[src/rtl/sr_pkg.sv]
// Shared encodings for the serial frame receiver and its shift-register core.
// The shift-mode encoding matches the far-end W_74HC194 driver.
package sr_pkg;

    typedef enum logic [2:0] {
        ST_IDLE   = 3'd0,
        ST_DATA   = 3'd1,
        ST_PARITY = 3'd2,
        ST_STOP   = 3'd3,
        ST_BREAK  = 3'd4
    } sr_state_t;

    typedef enum logic [1:0] {
        HOLD = 2'b00,
        SHR  = 2'b01,
        SHL  = 2'b10,
        LOAD = 2'b11
    } sr_mode_t;

endpackage

[src/rtl/sr_serial_rx_if.sv]
// Serial-in / parallel-out bundle between the line sampler and downstream logic.
interface sr_serial_rx_if #(
    parameter int DATA_W = 4
);
    logic              bit_en;
    logic              sdi;
    logic [DATA_W-1:0] dout;
    logic              dout_valid;
    logic              parity_err;
    logic              frame_err;
    logic              busy;

    modport master (
        output bit_en, sdi,
        input  dout, dout_valid, parity_err, frame_err, busy
    );

    modport slave (
        input  bit_en, sdi,
        output dout, dout_valid, parity_err, frame_err, busy
    );
endinterface

[src/rtl/sr_shift_core.sv]
// Universal shift register with 74HC194-style modes: SHR fills from q[0] upward,
// SHL fills from q[W-1] downward, LOAD takes the parallel input.
module sr_shift_core
    import sr_pkg::*;
#(
    parameter int W = 4
) (
    input  logic         clk,
    input  logic         mr,
    input  sr_mode_t     s,
    input  logic         dsr,
    input  logic         dsl,
    input  logic [W-1:0] d,
    output logic [W-1:0] q
);

    always_ff @(posedge clk or posedge mr) begin
        if (mr) begin
            q <= '0;
        end else begin
            case (s)
                HOLD:    q <= q;
                SHR:     q <= {q[W-2:0], dsr};
                SHL:     q <= {dsl, q[W-1:1]};
                LOAD:    q <= d;
                default: q <= q;
            endcase
        end
    end

endmodule

[src/rtl/sr_serial_rx.sv]
// Frame receiver: start(0), DATA_W data bits, even parity, stop(1).
// Sampling happens only on clk edges qualified by bit_en.
module sr_serial_rx
    import sr_pkg::*;
#(
    parameter int DATA_W    = 4,
    parameter bit MSB_FIRST = 1'b1
) (
    input  logic           clk,
    input  logic           mr,
    sr_serial_rx_if.slave  rx
);

    localparam int CNT_W = $clog2(DATA_W);
    localparam logic [CNT_W-1:0] CNT_LAST = CNT_W'(DATA_W - 1);

    sr_state_t         state_q, state_d;
    sr_mode_t          mode;
    logic [CNT_W-1:0]  cnt_q, cnt_d;
    logic              pbit_q, pbit_d;
    logic [DATA_W-1:0] sr_q;
    logic [DATA_W-1:0] dout_q, dout_d;
    logic              valid_q, valid_d;
    logic              perr_q, perr_d;
    logic              ferr_q, ferr_d;

    // The first received bit ends up in the MSB when shifting towards higher indices.
    sr_shift_core #(.W(DATA_W)) u_core (
        .clk (clk),
        .mr  (mr),
        .s   (mode),
        .dsr (rx.sdi),
        .dsl (rx.sdi),
        .d   ('0),
        .q   (sr_q)
    );

    always_ff @(posedge clk or posedge mr) begin
        if (mr) begin
            state_q <= ST_IDLE;
            cnt_q   <= '0;
            pbit_q  <= 1'b0;
            dout_q  <= '0;
            valid_q <= 1'b0;
            perr_q  <= 1'b0;
            ferr_q  <= 1'b0;
        end else begin
            state_q <= state_d;
            cnt_q   <= cnt_d;
            pbit_q  <= pbit_d;
            dout_q  <= dout_d;
            valid_q <= valid_d;
            perr_q  <= perr_d;
            ferr_q  <= ferr_d;
        end
    end

    always_comb begin
        state_d = state_q;
        cnt_d   = cnt_q;
        pbit_d  = pbit_q;
        mode    = HOLD;
        dout_d  = dout_q;
        valid_d = 1'b0;
        perr_d  = perr_q;
        ferr_d  = 1'b0;
        if (rx.bit_en) begin
            case (state_q)
                ST_IDLE: begin
                    if (!rx.sdi) begin
                        state_d = ST_DATA;
                        cnt_d   = '0;
                    end
                end
                ST_DATA: begin
                    mode = MSB_FIRST ? SHR : SHL;
                    // Wrap on the last bit so the counter never leaves 0..DATA_W-1.
                    if (cnt_q == CNT_LAST) begin
                        cnt_d   = '0;
                        state_d = ST_PARITY;
                    end else begin
                        cnt_d = cnt_q + 1'b1;
                    end
                end
                ST_PARITY: begin
                    pbit_d  = rx.sdi;
                    state_d = ST_STOP;
                end
                ST_STOP: begin
                    if (rx.sdi) begin
                        dout_d  = sr_q;
                        valid_d = 1'b1;
                        perr_d  = (^sr_q) ^ pbit_q;
                        state_d = ST_IDLE;
                    end else begin
                        ferr_d  = 1'b1;
                        state_d = ST_BREAK;
                    end
                end
                ST_BREAK: begin
                    if (rx.sdi) begin
                        state_d = ST_IDLE;
                    end
                end
                default: state_d = ST_IDLE;
            endcase
        end
    end

    assign rx.dout       = dout_q;
    assign rx.dout_valid = valid_q;
    assign rx.parity_err = perr_q;
    assign rx.frame_err  = ferr_q;
    assign rx.busy       = (state_q != ST_IDLE);

endmodule
[src/flat_wrapper.sv]
// flat-port wrapper written by rule: the top's interface ports become plain ports
module sr_serial_rx_flat import sr_pkg::*;
#(
    parameter int DATA_W    = 4,
    parameter bit MSB_FIRST = 1'b1
)
  (clk, mr, rx_bit_en, rx_sdi, rx_dout, rx_dout_valid, rx_parity_err, rx_frame_err, rx_busy);
  sr_serial_rx_if #(.DATA_W(DATA_W)) rx_i ();
  input  logic clk;
  input  logic mr;
  input wire logic [$bits(rx_i.bit_en)-1:0] rx_bit_en;
  input wire logic [$bits(rx_i.sdi)-1:0] rx_sdi;
  output wire logic [$bits(rx_i.dout)-1:0] rx_dout;
  output wire logic [$bits(rx_i.dout_valid)-1:0] rx_dout_valid;
  output wire logic [$bits(rx_i.parity_err)-1:0] rx_parity_err;
  output wire logic [$bits(rx_i.frame_err)-1:0] rx_frame_err;
  output wire logic [$bits(rx_i.busy)-1:0] rx_busy;
  assign rx_i.bit_en = rx_bit_en;
  assign rx_i.sdi = rx_sdi;
  assign rx_dout = rx_i.dout;
  assign rx_dout_valid = rx_i.dout_valid;
  assign rx_parity_err = rx_i.parity_err;
  assign rx_frame_err = rx_i.frame_err;
  assign rx_busy = rx_i.busy;
  sr_serial_rx #(.DATA_W(DATA_W), .MSB_FIRST(MSB_FIRST)) u_core (.clk(clk), .mr(mr), .rx(rx_i));
endmodule
[config.mk]
export PLATFORM = asap7
export DESIGN_NAME = sr_serial_rx_flat
export DESIGN_NICKNAME = d
export VERILOG_FILES = /design/src/rtl/sr_pkg.sv /design/src/rtl/sr_serial_rx_if.sv /design/src/rtl/sr_shift_core.sv /design/src/rtl/sr_serial_rx.sv /design/src/flat_wrapper.sv
export SDC_FILE = /design/constraint.sdc
export NUM_CORES = 1
export LEC_CHECK = 0
export ABC_AREA = 1
export BUFFER_PORTS_ARGS = -buffer_cell BUFx2_ASAP7_75t_R
export CELL_PAD_IN_SITES_DETAIL_PLACEMENT = 0
export CELL_PAD_IN_SITES_GLOBAL_PLACEMENT = 1
export CORE_ASPECT_RATIO = 0.7
export CORE_MARGIN = 1.2
export CORE_UTILIZATION = 28
export CORNER = WC
export CTS_BUF_LIST = BUFx8_ASAP7_75t_R BUFx16f_ASAP7_75t_R
export DETAILED_ROUTE_END_ITERATION = 8
export PLACE_DENSITY_LB_ADDON = 0.1
export SLEW_MARGIN = 20
export SYNTH_ARGS = -nofsm -noshare
export SYNTH_HDL_FRONTEND = slang
export SYNTH_SLANG_ARGS = --single-unit
[constraint.sdc]
# times in ps, capacitances in fF
create_clock -name clk -period 400 [get_ports clk]
set_input_delay 80 -clock clk [delete_from_list [all_inputs] [get_ports clk]]
set_output_delay 80 -clock clk [all_outputs]
set_load 3 [all_outputs]
==> metrics.md, run 1 <==
| Metric | Value |
|---|---|
| Run status | completed |
| Worst-path cell chain | BUFx2 > AND2x4 > NAND2x2 > BUFx2 |
| Drt first-iter violations | 20 |
| Worst-Skew Late Latency | 63 ps |
| Achievable Freq | 2.56 GHz |
| Final core occ | 0.363 |
| Setup crit end | rx_busy |
| GRT M2 Usage | 0.0866 |
| Die X | 11.0 um |
| Most crowded layer after global routing | M2 |
| Crit. Startpoint | u_core.state_q[2] |
| # nets final | 139 |
| RSZ-0062 raised after global routing | no |
| Global Route Usage Sum | 0.0340 |
| Die Y | 8.41 um |
| Most instantiated cells after synthesis | DFFASRHQNx1, INVx1, NOR2x1 |
| Congestion Overflow GR | 0 |
| Fin. Hold Viols | 0 |
| TritonCTS clock tree | done |
| Die area | 92.5 sq um |
| Drt drc | 0 |
| Synthesized cell area | 14.5 sq um |
| Final wirelength | 237 um |
| Clock skew | 2.73 ps |
| Clk buf depth | 2 |
| Slowest CP cell | DFFASRHQNx1 |
| Most frequent cell after synthesis | DFFASRHQNx1 |
| Worst R2R Setup Slack | 37 ps |
| Netlist cell types | 24 |
| Fin crit share | 0.976 |
| Hold_buf cts | 0 |
| Synth Register Bits | 17 |
| M3 Use GR | 0.0547 |
| CTS clk-pin slew, worst paths | 20 ps |
| Register Area | 6.44 sq um |
| Syn-to-layout area delta | 21.4% |
| Post-synth top area share | 0.446 |
| Max_cap viols | 0 |
| Endpoints failing setup | 0 |
| Share of the yosys chip area belonging to registers | 0.446 |
| Pins Over Slew Limit | 0 |
| Critical R2R Launch | u_core.state_q[0] |
| Worst Tran Pin Value | 118 ps |
| Area leader, netlist | DFFASRHQNx1 |
| Routed vias | 859 |
| Asr flop ratio synth | 1.00 |
| Placer Congestion | 0.508 |
| Vias/cell | 4.88 |
| Setup CP Type | register to primary output |
| Core area | 48.4 sq um |
| Final worst slack | 9.79 ps |
| Layout cell share with drive strength beyond 1 | 0.328 |
| Min-delay worst type | input pin to asynchronous set/reset pin |
| DR WL/cell | 1.35 um |
| Most frequent CP cell | BUFx2 |
| Static Leak | 156 nW |
| Vias in the first global route | 814 |
| Pin count of the biggest net entering global routing | 18 |
| Tmin final | 390 ps |
| Slew HR | 0.632 |
| Total CTS buffers | 3 |
| Dominant cells by area after synthesis | DFFASRHQNx1, NOR2x1, NAND2x1 |
| Place WS | 47.1 ps |
| Crit-path max FO | 5 |
| First-pass GRT wire length | 389 um |
| YS warnings | 1 |
| Worst Path Required | 320 ps |
| Input/output buffers | 11 |
| Starting Density | 0.299 |
| Setup crit start kind | register |
| Worst vdd ir | 3.88 mV |
| GR Util M4 | 0.0172 |
| Main flop type after synthesis | DFFASRHQNx1 |
| Syn Area/Cell | 0.143 sq um |
| Routed Antenna Nets | 0 |
| Worst Path Arrival | 310 ps |
| Synth Instances | 101 |
| FF-to-FF End | u_core.rx.parity_err |
| Post-CTS Resized | 0 |
| Pwr Density | 13600 nW/um^2 |
| Area of the multi-input gates | 6.52 sq um |
| R2r worst-path depth | 6 |
| Filler instances | 254 |
| CP endpoint kind | primary output |
| Max H-tree Level | 1 |
| # IOs | 12 |
| CP peak stage delay | 101 ps |
| Setup TNS | 0 ps |
| Detailed placement HPWL | 185 um |
| Diodes inserted | 0 |
| Row count | 21 |
| Clk root buf | BUFx8 |
| Pre-antenna DRT Iters | 2 |
| TritonCTS Sinks | 17 |
sequential cells by signal, indices dropped and copies added (netlist names):
name                  flops
u_core.rx.dout_valid      1
u_core.cnt_q              2
u_core.rx.parity_err      1
u_core.rx.frame_err       1
u_core.u_core.q           4
u_core.pbit_q             1
u_core.state_q            3
u_core.rx.dout            4
worst max-delay path: cells and delay by family (launching register included):
family,cells,cell delay [ps]
buf+inv,2,90
flops,1,101
simple gates,2,56
layer usage:
layer	wire, um	vias up
M1	-	356
M2	115	462
M3	95	32
M4	16	9
M5	9	0
M6	0	0
M7	0	-
worst min-delay path by stage:
| stage | startpoint | to | slack, ps | depth (start not counted) |
|---|---|---|---|---|
| floorplan | u_core.cnt_q[1] | u_core.cnt_q[1] | 88 | 1 |
| global placement | u_core.cnt_q[1] | u_core.cnt_q[1] | 92 | 1 |
| detailed placement | u_core.cnt_q[1] | u_core.cnt_q[1] | 92 | 1 |
| CTS | rx_sdi | u_core.pbit_q | 70 | 2 |
| global route | mr | u_core.state_q[1] | 50 | 2 |
| finish | mr | u_core.rx.frame_err | 44 | 2 |
layout by cell type, fill, tap and decap left out, drive strengths merged, types with 4 or more instances in the layout:
cell	n
NAND2	12
TIEHI	17
DFFASRHQN	17
BUF	18
INV	20
AND2	4
AOI21	4
XOR2	4
OAI21	6
AO21	8
NOR2	16
repair_timing:
| action | CTS | global route |
|---|---|---|
| setup buffers | 0 | 2 |
| endpoints found under the hold margin | 0 | 0 |
| setup endpoints to repair | 0 | 1 |
final cells by class:
| cell class | count | area share |
|---|---|---|
| Clock buffer | 3 | 0.0299 |
| Inverter | 19 | 0.0540 |
| Tie cell | 17 | 0.0424 |
| Timing Repair Buffer | 15 | 0.0623 |
| Tap cell | 42 | 0.0698 |
| Sequential cell | 17 | 0.367 |
| Multi-Input combinational cell | 62 | 0.371 |
| Clock inverter | 1 | 0.00332 |
power breakdown:
group / switching, mW / internal [mW]
clock: 0.0131 / 0.0204
combinational: 0.0694 / 0.0596
sequential: 0.0148 / 0.0609
total: 0.0973 / 0.141
metrics by stage:
stage	power (mW)	instance area, sq um	hold slack (ps)	std cells
after floorplan	0.190	15.2	87.6	117
after global placement	0.204	16.8	91.6	170
after detailed placement	0.204	16.8	91.8	170
after CTS	0.238	17.4	69.8	174
after global routing	0.250	17.6	50.3	176
final	0.238	17.6	44.0	176
cells by family after synthesis:
kind of cell	after synthesis	synth area share
and+or+nand+nor	36	0.235
DFF	17	0.446
AOI/OAI and AO/OA	22	0.171
buffers and inverters	21	0.101
xor gates and xnor gates	4	0.0444
other	1	0.00302
Note: power is estimated with default switching activity, not from simulation.
==> run 2: changes to the inputs <==
--- a/config.mk
+++ b/config.mk
@@ -15,6 +15,7 @@
 export CORNER = WC
 export CTS_BUF_LIST = BUFx8_ASAP7_75t_R BUFx16f_ASAP7_75t_R
 export DETAILED_ROUTE_END_ITERATION = 8
+export MAX_ROUTING_LAYER = M5
 export PLACE_DENSITY_LB_ADDON = 0.1
 export SLEW_MARGIN = 20
 export SYNTH_ARGS = -nofsm -noshare
==> constraint.sdc (replaced) <==
# times in ps, capacitances in fF
create_clock -name clk -period 500 [get_ports clk]
set_input_delay 100 -clock clk [delete_from_list [all_inputs] [get_ports clk]]
set_output_delay 100 -clock clk [all_outputs]
set_load 3 [all_outputs]
==> run 2 against run 1 <==
- critical path depth fell by 1
- first-iteration DRC count fell by 30%
- worst hold slack improved by 6.1 ps
- register-to-register slack improved by 92 ps
==> metrics.md, run 2 (same netlist as run 1, synthesis figures left out) <==
| Metric | Value |
|---|---|
| Final Total Pwr | 186 uW |
| Post-CTS Resized | 0 |
| Die area | 92.5 sq um |
| Slew HR | 0.542 |
| Crit path buf inv count | 1 |
| TritonCTS Sinks | 17 |
| Worst-Skew Late Latency | 62 ps |
| Worst Tran Pin Value | 147 ps |
| Placer Congestion | 0.537 |
| Row count | 21 |
| Tmin final | 406 ps |
| Worst R2R Setup Slack | 129 ps |
| First-pass GRT wire length | 399 um |
| Worst vdd ir | 2.57 mV |
| Run status | completed |
| Final wirelength | 224 um |
| Setup crit start kind | register |
| R2r worst-path depth | 6 |
| TritonCTS clock tree | done |
| Diodes inserted | 0 |
| GR Util M4 | 0.0159 |
| Pre-antenna DRT Iters | 2 |
| Slowest CP cell | DFFASRHQNx1 |
| Layout cell share with drive strength beyond 1 | 0.303 |
| Syn-to-layout area delta | 21.0% |
| Pin count of the biggest net entering global routing | 18 |
| Worst Path Arrival | 306 ps |
| Die X | 11.0 um |
| Fin crit share | 0.812 |
| Input/output buffers | 11 |
| Crit-path max FO | 6 |
| Pwr Density | 10600 nW/um^2 |
| # IOs | 12 |
| Pins Over Slew Limit | 0 |
| Setup CP Type | register to primary output |
| Drt first-iter violations | 14 |
| Fin. Hold Viols | 0 |
| DR WL/cell | 1.29 um |
| Starting Density | 0.299 |
| CTS clk-pin slew, worst paths | 21 ps |
| CP peak stage delay | 127 ps |
| # nets final | 137 |
| Max H-tree Level | 1 |
| Clock skew | 1.87 ps |
| Number of cells on the critical path | 3 |
| Endpoints failing setup | 0 |
| Most crowded layer after global routing | M2 |
| Die Y | 8.41 um |
| RSZ-0062 raised after global routing | no |
| Total CTS buffers | 3 |
| Hold_buf cts | 0 |
| Most frequent cells in the layout | INVx1, DFFASRHQNx1, TIEHIx1 |
| Setup Buffers After CTS | 0 |
| Routed Antenna Nets | 0 |
| GRT M2 Usage | 0.0795 |
| Congestion Overflow GR | 0 |
| M3 Routed Length | 100 um |
| FF-to-FF End | u_core.u_core.q[3] |
| Drt drc | 0 |
| Global Route Usage Sum | 0.0444 |
| Vias/cell | 5.02 |
| Clk buf depth | 2 |
| Cell family with most CP delay | flip-flops |
| Critical R2R Launch | u_core.state_q[2] |
| Max_cap viols | 0 |
| Detailed placement HPWL | 174 um |
| Static Leak | 155 nW |
| Setup TNS | 0 ps |
| Vias in the first global route | 853 |
| Min-delay worst type | input pin to asynchronous set/reset pin |
| Routed vias | 874 |
| M3 Use GR | 0.0635 |
| Worst-path cell chain | AND2x4 > NAND2x2 > BUFx2 |
| Core area | 48.4 sq um |
| Worst Path Required | 400 ps |
| CP endpoint kind | primary output |
| Clk root buf | BUFx8 |
| Achievable Freq | 2.46 GHz |
| WL M2 | 105 um |
| WL M4 | 12 um |
[run 2: cell count changes in the layout (fill, tap and decap cells not counted), sizes merged]
cell,previous run,this run
BUF,18,16
[run 2: layout make-up]
class / instances / area [sq um]
Tap cell: 42 / 1.22
Clock inverter: 1 / 0.0437
Multi-Input combinational cell: 62 / 6.52
Timing Repair Buffer: 13 / 1.06
Inverter: 19 / 0.933
Fill cell: 240 / 30.9
Tie cell: 17 / 0.744
Sequential cell: 17 / 6.44
Clock buffer: 3 / 0.525
[run 2: routing by layer]
layer  up-vias  part of all wire
M5           0             0.027
M4          11             0.054
M7           -                 0
M1         352                 -
M3          33              0.45
M6           0                 0
M2         478              0.47
[run 2: worst register-to-register path: cells and delay by family, from the launching register on]
family | cells | stage delay [ps]
buffers and inverters | 1 | 26
AND/OR/NAND/NOR | 4 | 164
flip-flops | 1 | 127
AO/OA/AOI/OAI | 1 | 27
[run 2: metrics by stage]
| step | area, sq um | util | instances | hold WS (ps) | setup slack [ps] |
|---|---|---|---|---|---|
| 2_1_floorplan | 15.2 | - | 117 | 87.6 | 162 |
| 3_3_place_gp | 16.7 | 0.344 | 168 | 90.7 | 126 |
| 3_5_place_dp | 16.7 | 0.344 | 168 | 90.9 | 130 |
| 4_1_cts | 17.2 | 0.356 | 172 | 86.9 | 92.1 |
| 5_1_grt | 17.5 | 0.362 | 174 | 50.2 | 86.3 |
| 6_report | 17.5 | 0.362 | 174 | 50.1 | 94.2 |
[run 2: worst max path at each step]
stage / startpoint / end / slack (ps)
6_report: u_core.state_q[2] / rx_busy / 94
4_1_cts: u_core.state_q[2] / rx_busy / 92
5_1_grt: u_core.state_q[2] / rx_busy / 86
3_3_place_gp: u_core.state_q[2] / u_core.u_core.q[1] / 126
3_5_place_dp: u_core.state_q[2] / u_core.u_core.q[1] / 130
2_1_floorplan: u_core.state_q[2] / u_core.u_core.q[1] / 162
[run 2: report_power, final]
group          internal (mW)  switching (mW)  total, mW
Sequential            0.0487          0.0150     0.0637
Clock                 0.0162          0.0102     0.0264
Combinational         0.0454          0.0504     0.0960
Total                  0.110          0.0756      0.186
==> run 3: changes to the inputs <==
--- a/config.mk
+++ b/config.mk
@@ -5,7 +5,7 @@
 export SDC_FILE = /design/constraint.sdc
 export NUM_CORES = 1
 export LEC_CHECK = 0
-export ABC_AREA = 1
+export ABC_AREA = 0
 export BUFFER_PORTS_ARGS = -buffer_cell BUFx2_ASAP7_75t_R
 export CELL_PAD_IN_SITES_DETAIL_PLACEMENT = 0
 export CELL_PAD_IN_SITES_GLOBAL_PLACEMENT = 1
==> constraint.sdc (replaced) <==
# times in ps, capacitances in fF
create_clock -name clk -period 360 [get_ports clk]
set_input_delay 72 -clock clk [delete_from_list [all_inputs] [get_ports clk]]
set_output_delay 72 -clock clk [all_outputs]
set_load 3 [all_outputs]
==> run 3 against run 2 <==
- synthesized cell count decreased by 12%
- clock power up 41%
- core utilization grew 2.2 points
- sequential share of layout area up 1.5 points
- synthesized area shrank 9.0%
- die area fell by 6.8%
- first-iteration DRC count grew 57%
- clock-buffer cell count did not move
- global-route usage rose by 0.10 points
- via count is 3.4% lower
- power up 29%
- critical path type unchanged
==> metrics.md, run 3 <==
| Metric | Value |
|---|---|
| Uppermost layer routed | M5 |
| TritonCTS clock tree | done |
| Die X | 10.6 um |
| Crit. Startpoint | u_core.state_q[2] |
| RSZ-0062 raised after global routing | no |
| Syn Area/Cell | 0.148 sq um |
| Clock skew | 2.42 ps |
| Area leader, netlist | DFFASRHQNx1 |
| Pwr Density | 14200 nW/um^2 |
| Synth Instances | 89 |
| Starting Density | 0.301 |
| Placer Congestion | 0.540 |
| Worst-Skew Late Latency | 62 ps |
| Final wirelength | 229 um |
| DR WL/cell | 1.37 um |
| Hold_buf cts | 0 |
| Worst-path cell chain | AND3x1 > INVx1 > BUFx2 |
| Achievable Freq | 2.87 GHz |
| Congestion Overflow GR | 0 |
| Setup TNS | 0 ps |
| Vias in the first global route | 823 |
| Filler instances | 232 |
| Share of the yosys chip area belonging to registers | 0.489 |
| First-pass GRT wire length | 385 um |
| Worst Path Arrival | 276 ps |
| Layout cell share with drive strength beyond 1 | 0.370 |
| Crit path buf inv count | 2 |
| Drt drc | 0 |
| Detailed placement HPWL | 177 um |
| Worst vdd ir | 4.10 mV |
| Clk buf depth | 2 |
| Diodes inserted | 0 |
| Run status | completed |
| Global Route Usage Sum | 0.0454 |
| Post-Layout Cell Count | 167 |
| Pre-antenna DRT Iters | 2 |
| Setup CP Type | register to primary output |
| Netlist cell types | 25 |
| Pins Over Slew Limit | 0 |
| Total CTS buffers | 3 |
| Max H-tree Level | 1 |
| Pin count of the biggest net entering global routing | 18 |
| Setup crit start kind | register |
| Vias/cell | 5.05 |
| WL M4 | 11 um |
| Static Leak | 164 nW |
| Post-synth top area share | 0.489 |
| Main flop type after synthesis | DFFASRHQNx1 |
| Crit-path max FO | 4 |
| Cell family with most CP delay | flip-flops |
| Row count | 20 |
| # nets final | 132 |
| Most frequent cell after synthesis | DFFASRHQNx1 |
| M3 Routed Length | 87 um |
| Area of the multi-input gates | 5.35 sq um |
| Core area | 43.7 sq um |
| Worst Path Required | 288 ps |
| Die area | 86.2 sq um |
| Commonest non-fill, non-tap cell in the layout | BUFx2 |
| Drt first-iter violations | 22 |
| Most frequent cells in the layout | BUFx2, DFFASRHQNx1, TIEHIx1 |
| Register Area | 6.44 sq um |
| Critical R2R Launch | u_core.state_q[2] |
| Routed vias | 844 |
| # IOs | 12 |
| YS warnings | 1 |
| Input/output buffers | 11 |
| Fin crit share | 0.968 |
| Routed Antenna Nets | 0 |
| Die Y | 8.14 um |
| Min-delay worst type | input pin to asynchronous set/reset pin |
| Worst Tran Pin Value | 121 ps |
| Max_cap viols | 0 |
| Tmin final | 348 ps |
| Synth Register Bits | 17 |
| Slowest CP cell | DFFASRHQNx1 |
| Asr flop ratio synth | 1.00 |
| Endpoints failing setup | 0 |
| Slew HR | 0.623 |
| Dpl cells | 158 |
| Dominant cells by area after synthesis | DFFASRHQNx1, AOI21x1, INVx1 |
| Fin. Hold Viols | 0 |
| CP peak stage delay | 107 ps |
| Syn-to-layout area delta | 27.6% |
| Clk root buf | BUFx8 |
| Synthesized cell area | 13.2 sq um |
| CTS clk-pin slew, worst paths | 21 ps |
| Most instantiated cells after synthesis | DFFASRHQNx1, INVx1, AOI21x1 |
| CP endpoint kind | primary output |
| Post-CTS Resized | 0 |
| TritonCTS Sinks | 17 |
| WL M2 | 122 um |
-- run 3: changes by cell type in the layout (fill, tap and decap cells not counted), moves of 6 or more --
cell	delta
OAI21x1	-6
AO21x2	-6
NOR2x1	-13
BUFx2	+8
-- run 3: path summary, 6_finish.rpt --
check	cells after the start	slack [ps]	end
max	3	12	rx_busy
min	2	23	u_core.rx.parity_err
max reg2reg	5	18	u_core.u_core.q[0]
min reg2reg	1	94	u_core.cnt_q[1]
max in group asynchronous	3	261	u_core.u_core.q[3]
min in group clk	2	53	u_core.pbit_q
-- run 3: layout make-up --
class	instances	area share
multi-input combinational	50	0.319
clock buffer	3	0.0312
tap	40	0.0694
sequential	17	0.384
clock inverter	1	0.00347
tie	17	0.0443
timing repair buffer	22	0.102
inverter	17	0.0477
-- run 3: routing by layer --
metal  GRT usage  vias up
M4        0.0173        8
M3        0.0562       28
M2        0.0902      471
M6             -        0
M1             -      337
M7             -        -
M5       0.00876        0
-- run 3: logic make-up after synthesis --
| group | Yosys count | share of synthesized area |
|---|---|---|
| simple gates | 27 | 0.203 |
| buf+inv | 21 | 0.101 |
| other cells | 1 | 0.00332 |
| flops | 17 | 0.489 |
| compound gates | 19 | 0.154 |
| xor+xnor | 4 | 0.0498 |
-- run 3: report_power, final --
part	switching, mW	internal, mW	total [mW]
Clock	0.0145	0.0227	0.0372
Sequential	0.0162	0.0680	0.0843
Combinational	0.0528	0.0649	0.118
Total	0.0835	0.156	0.239
-- run 3: through the flow --
step                      power [mW]  setup slack (ps)  cell area [sq um]   util  hold WS, ps
final                          0.239              11.6               16.8  0.384         22.6
after global routing           0.250             0.501               16.8  0.384         24.0
after CTS                      0.239              8.31               16.5  0.377         53.0
after detailed placement       0.199              2.04               15.7  0.360         92.6
after global placement         0.200              3.16               15.7  0.360         90.7
after floorplan                0.181              41.2               13.9      -         86.8
-- run 3: repair_timing --
action                                  CTS  global route
endpoints found under the setup margin    1             1
setup buffers                             2             1
pin swaps                                 0             1
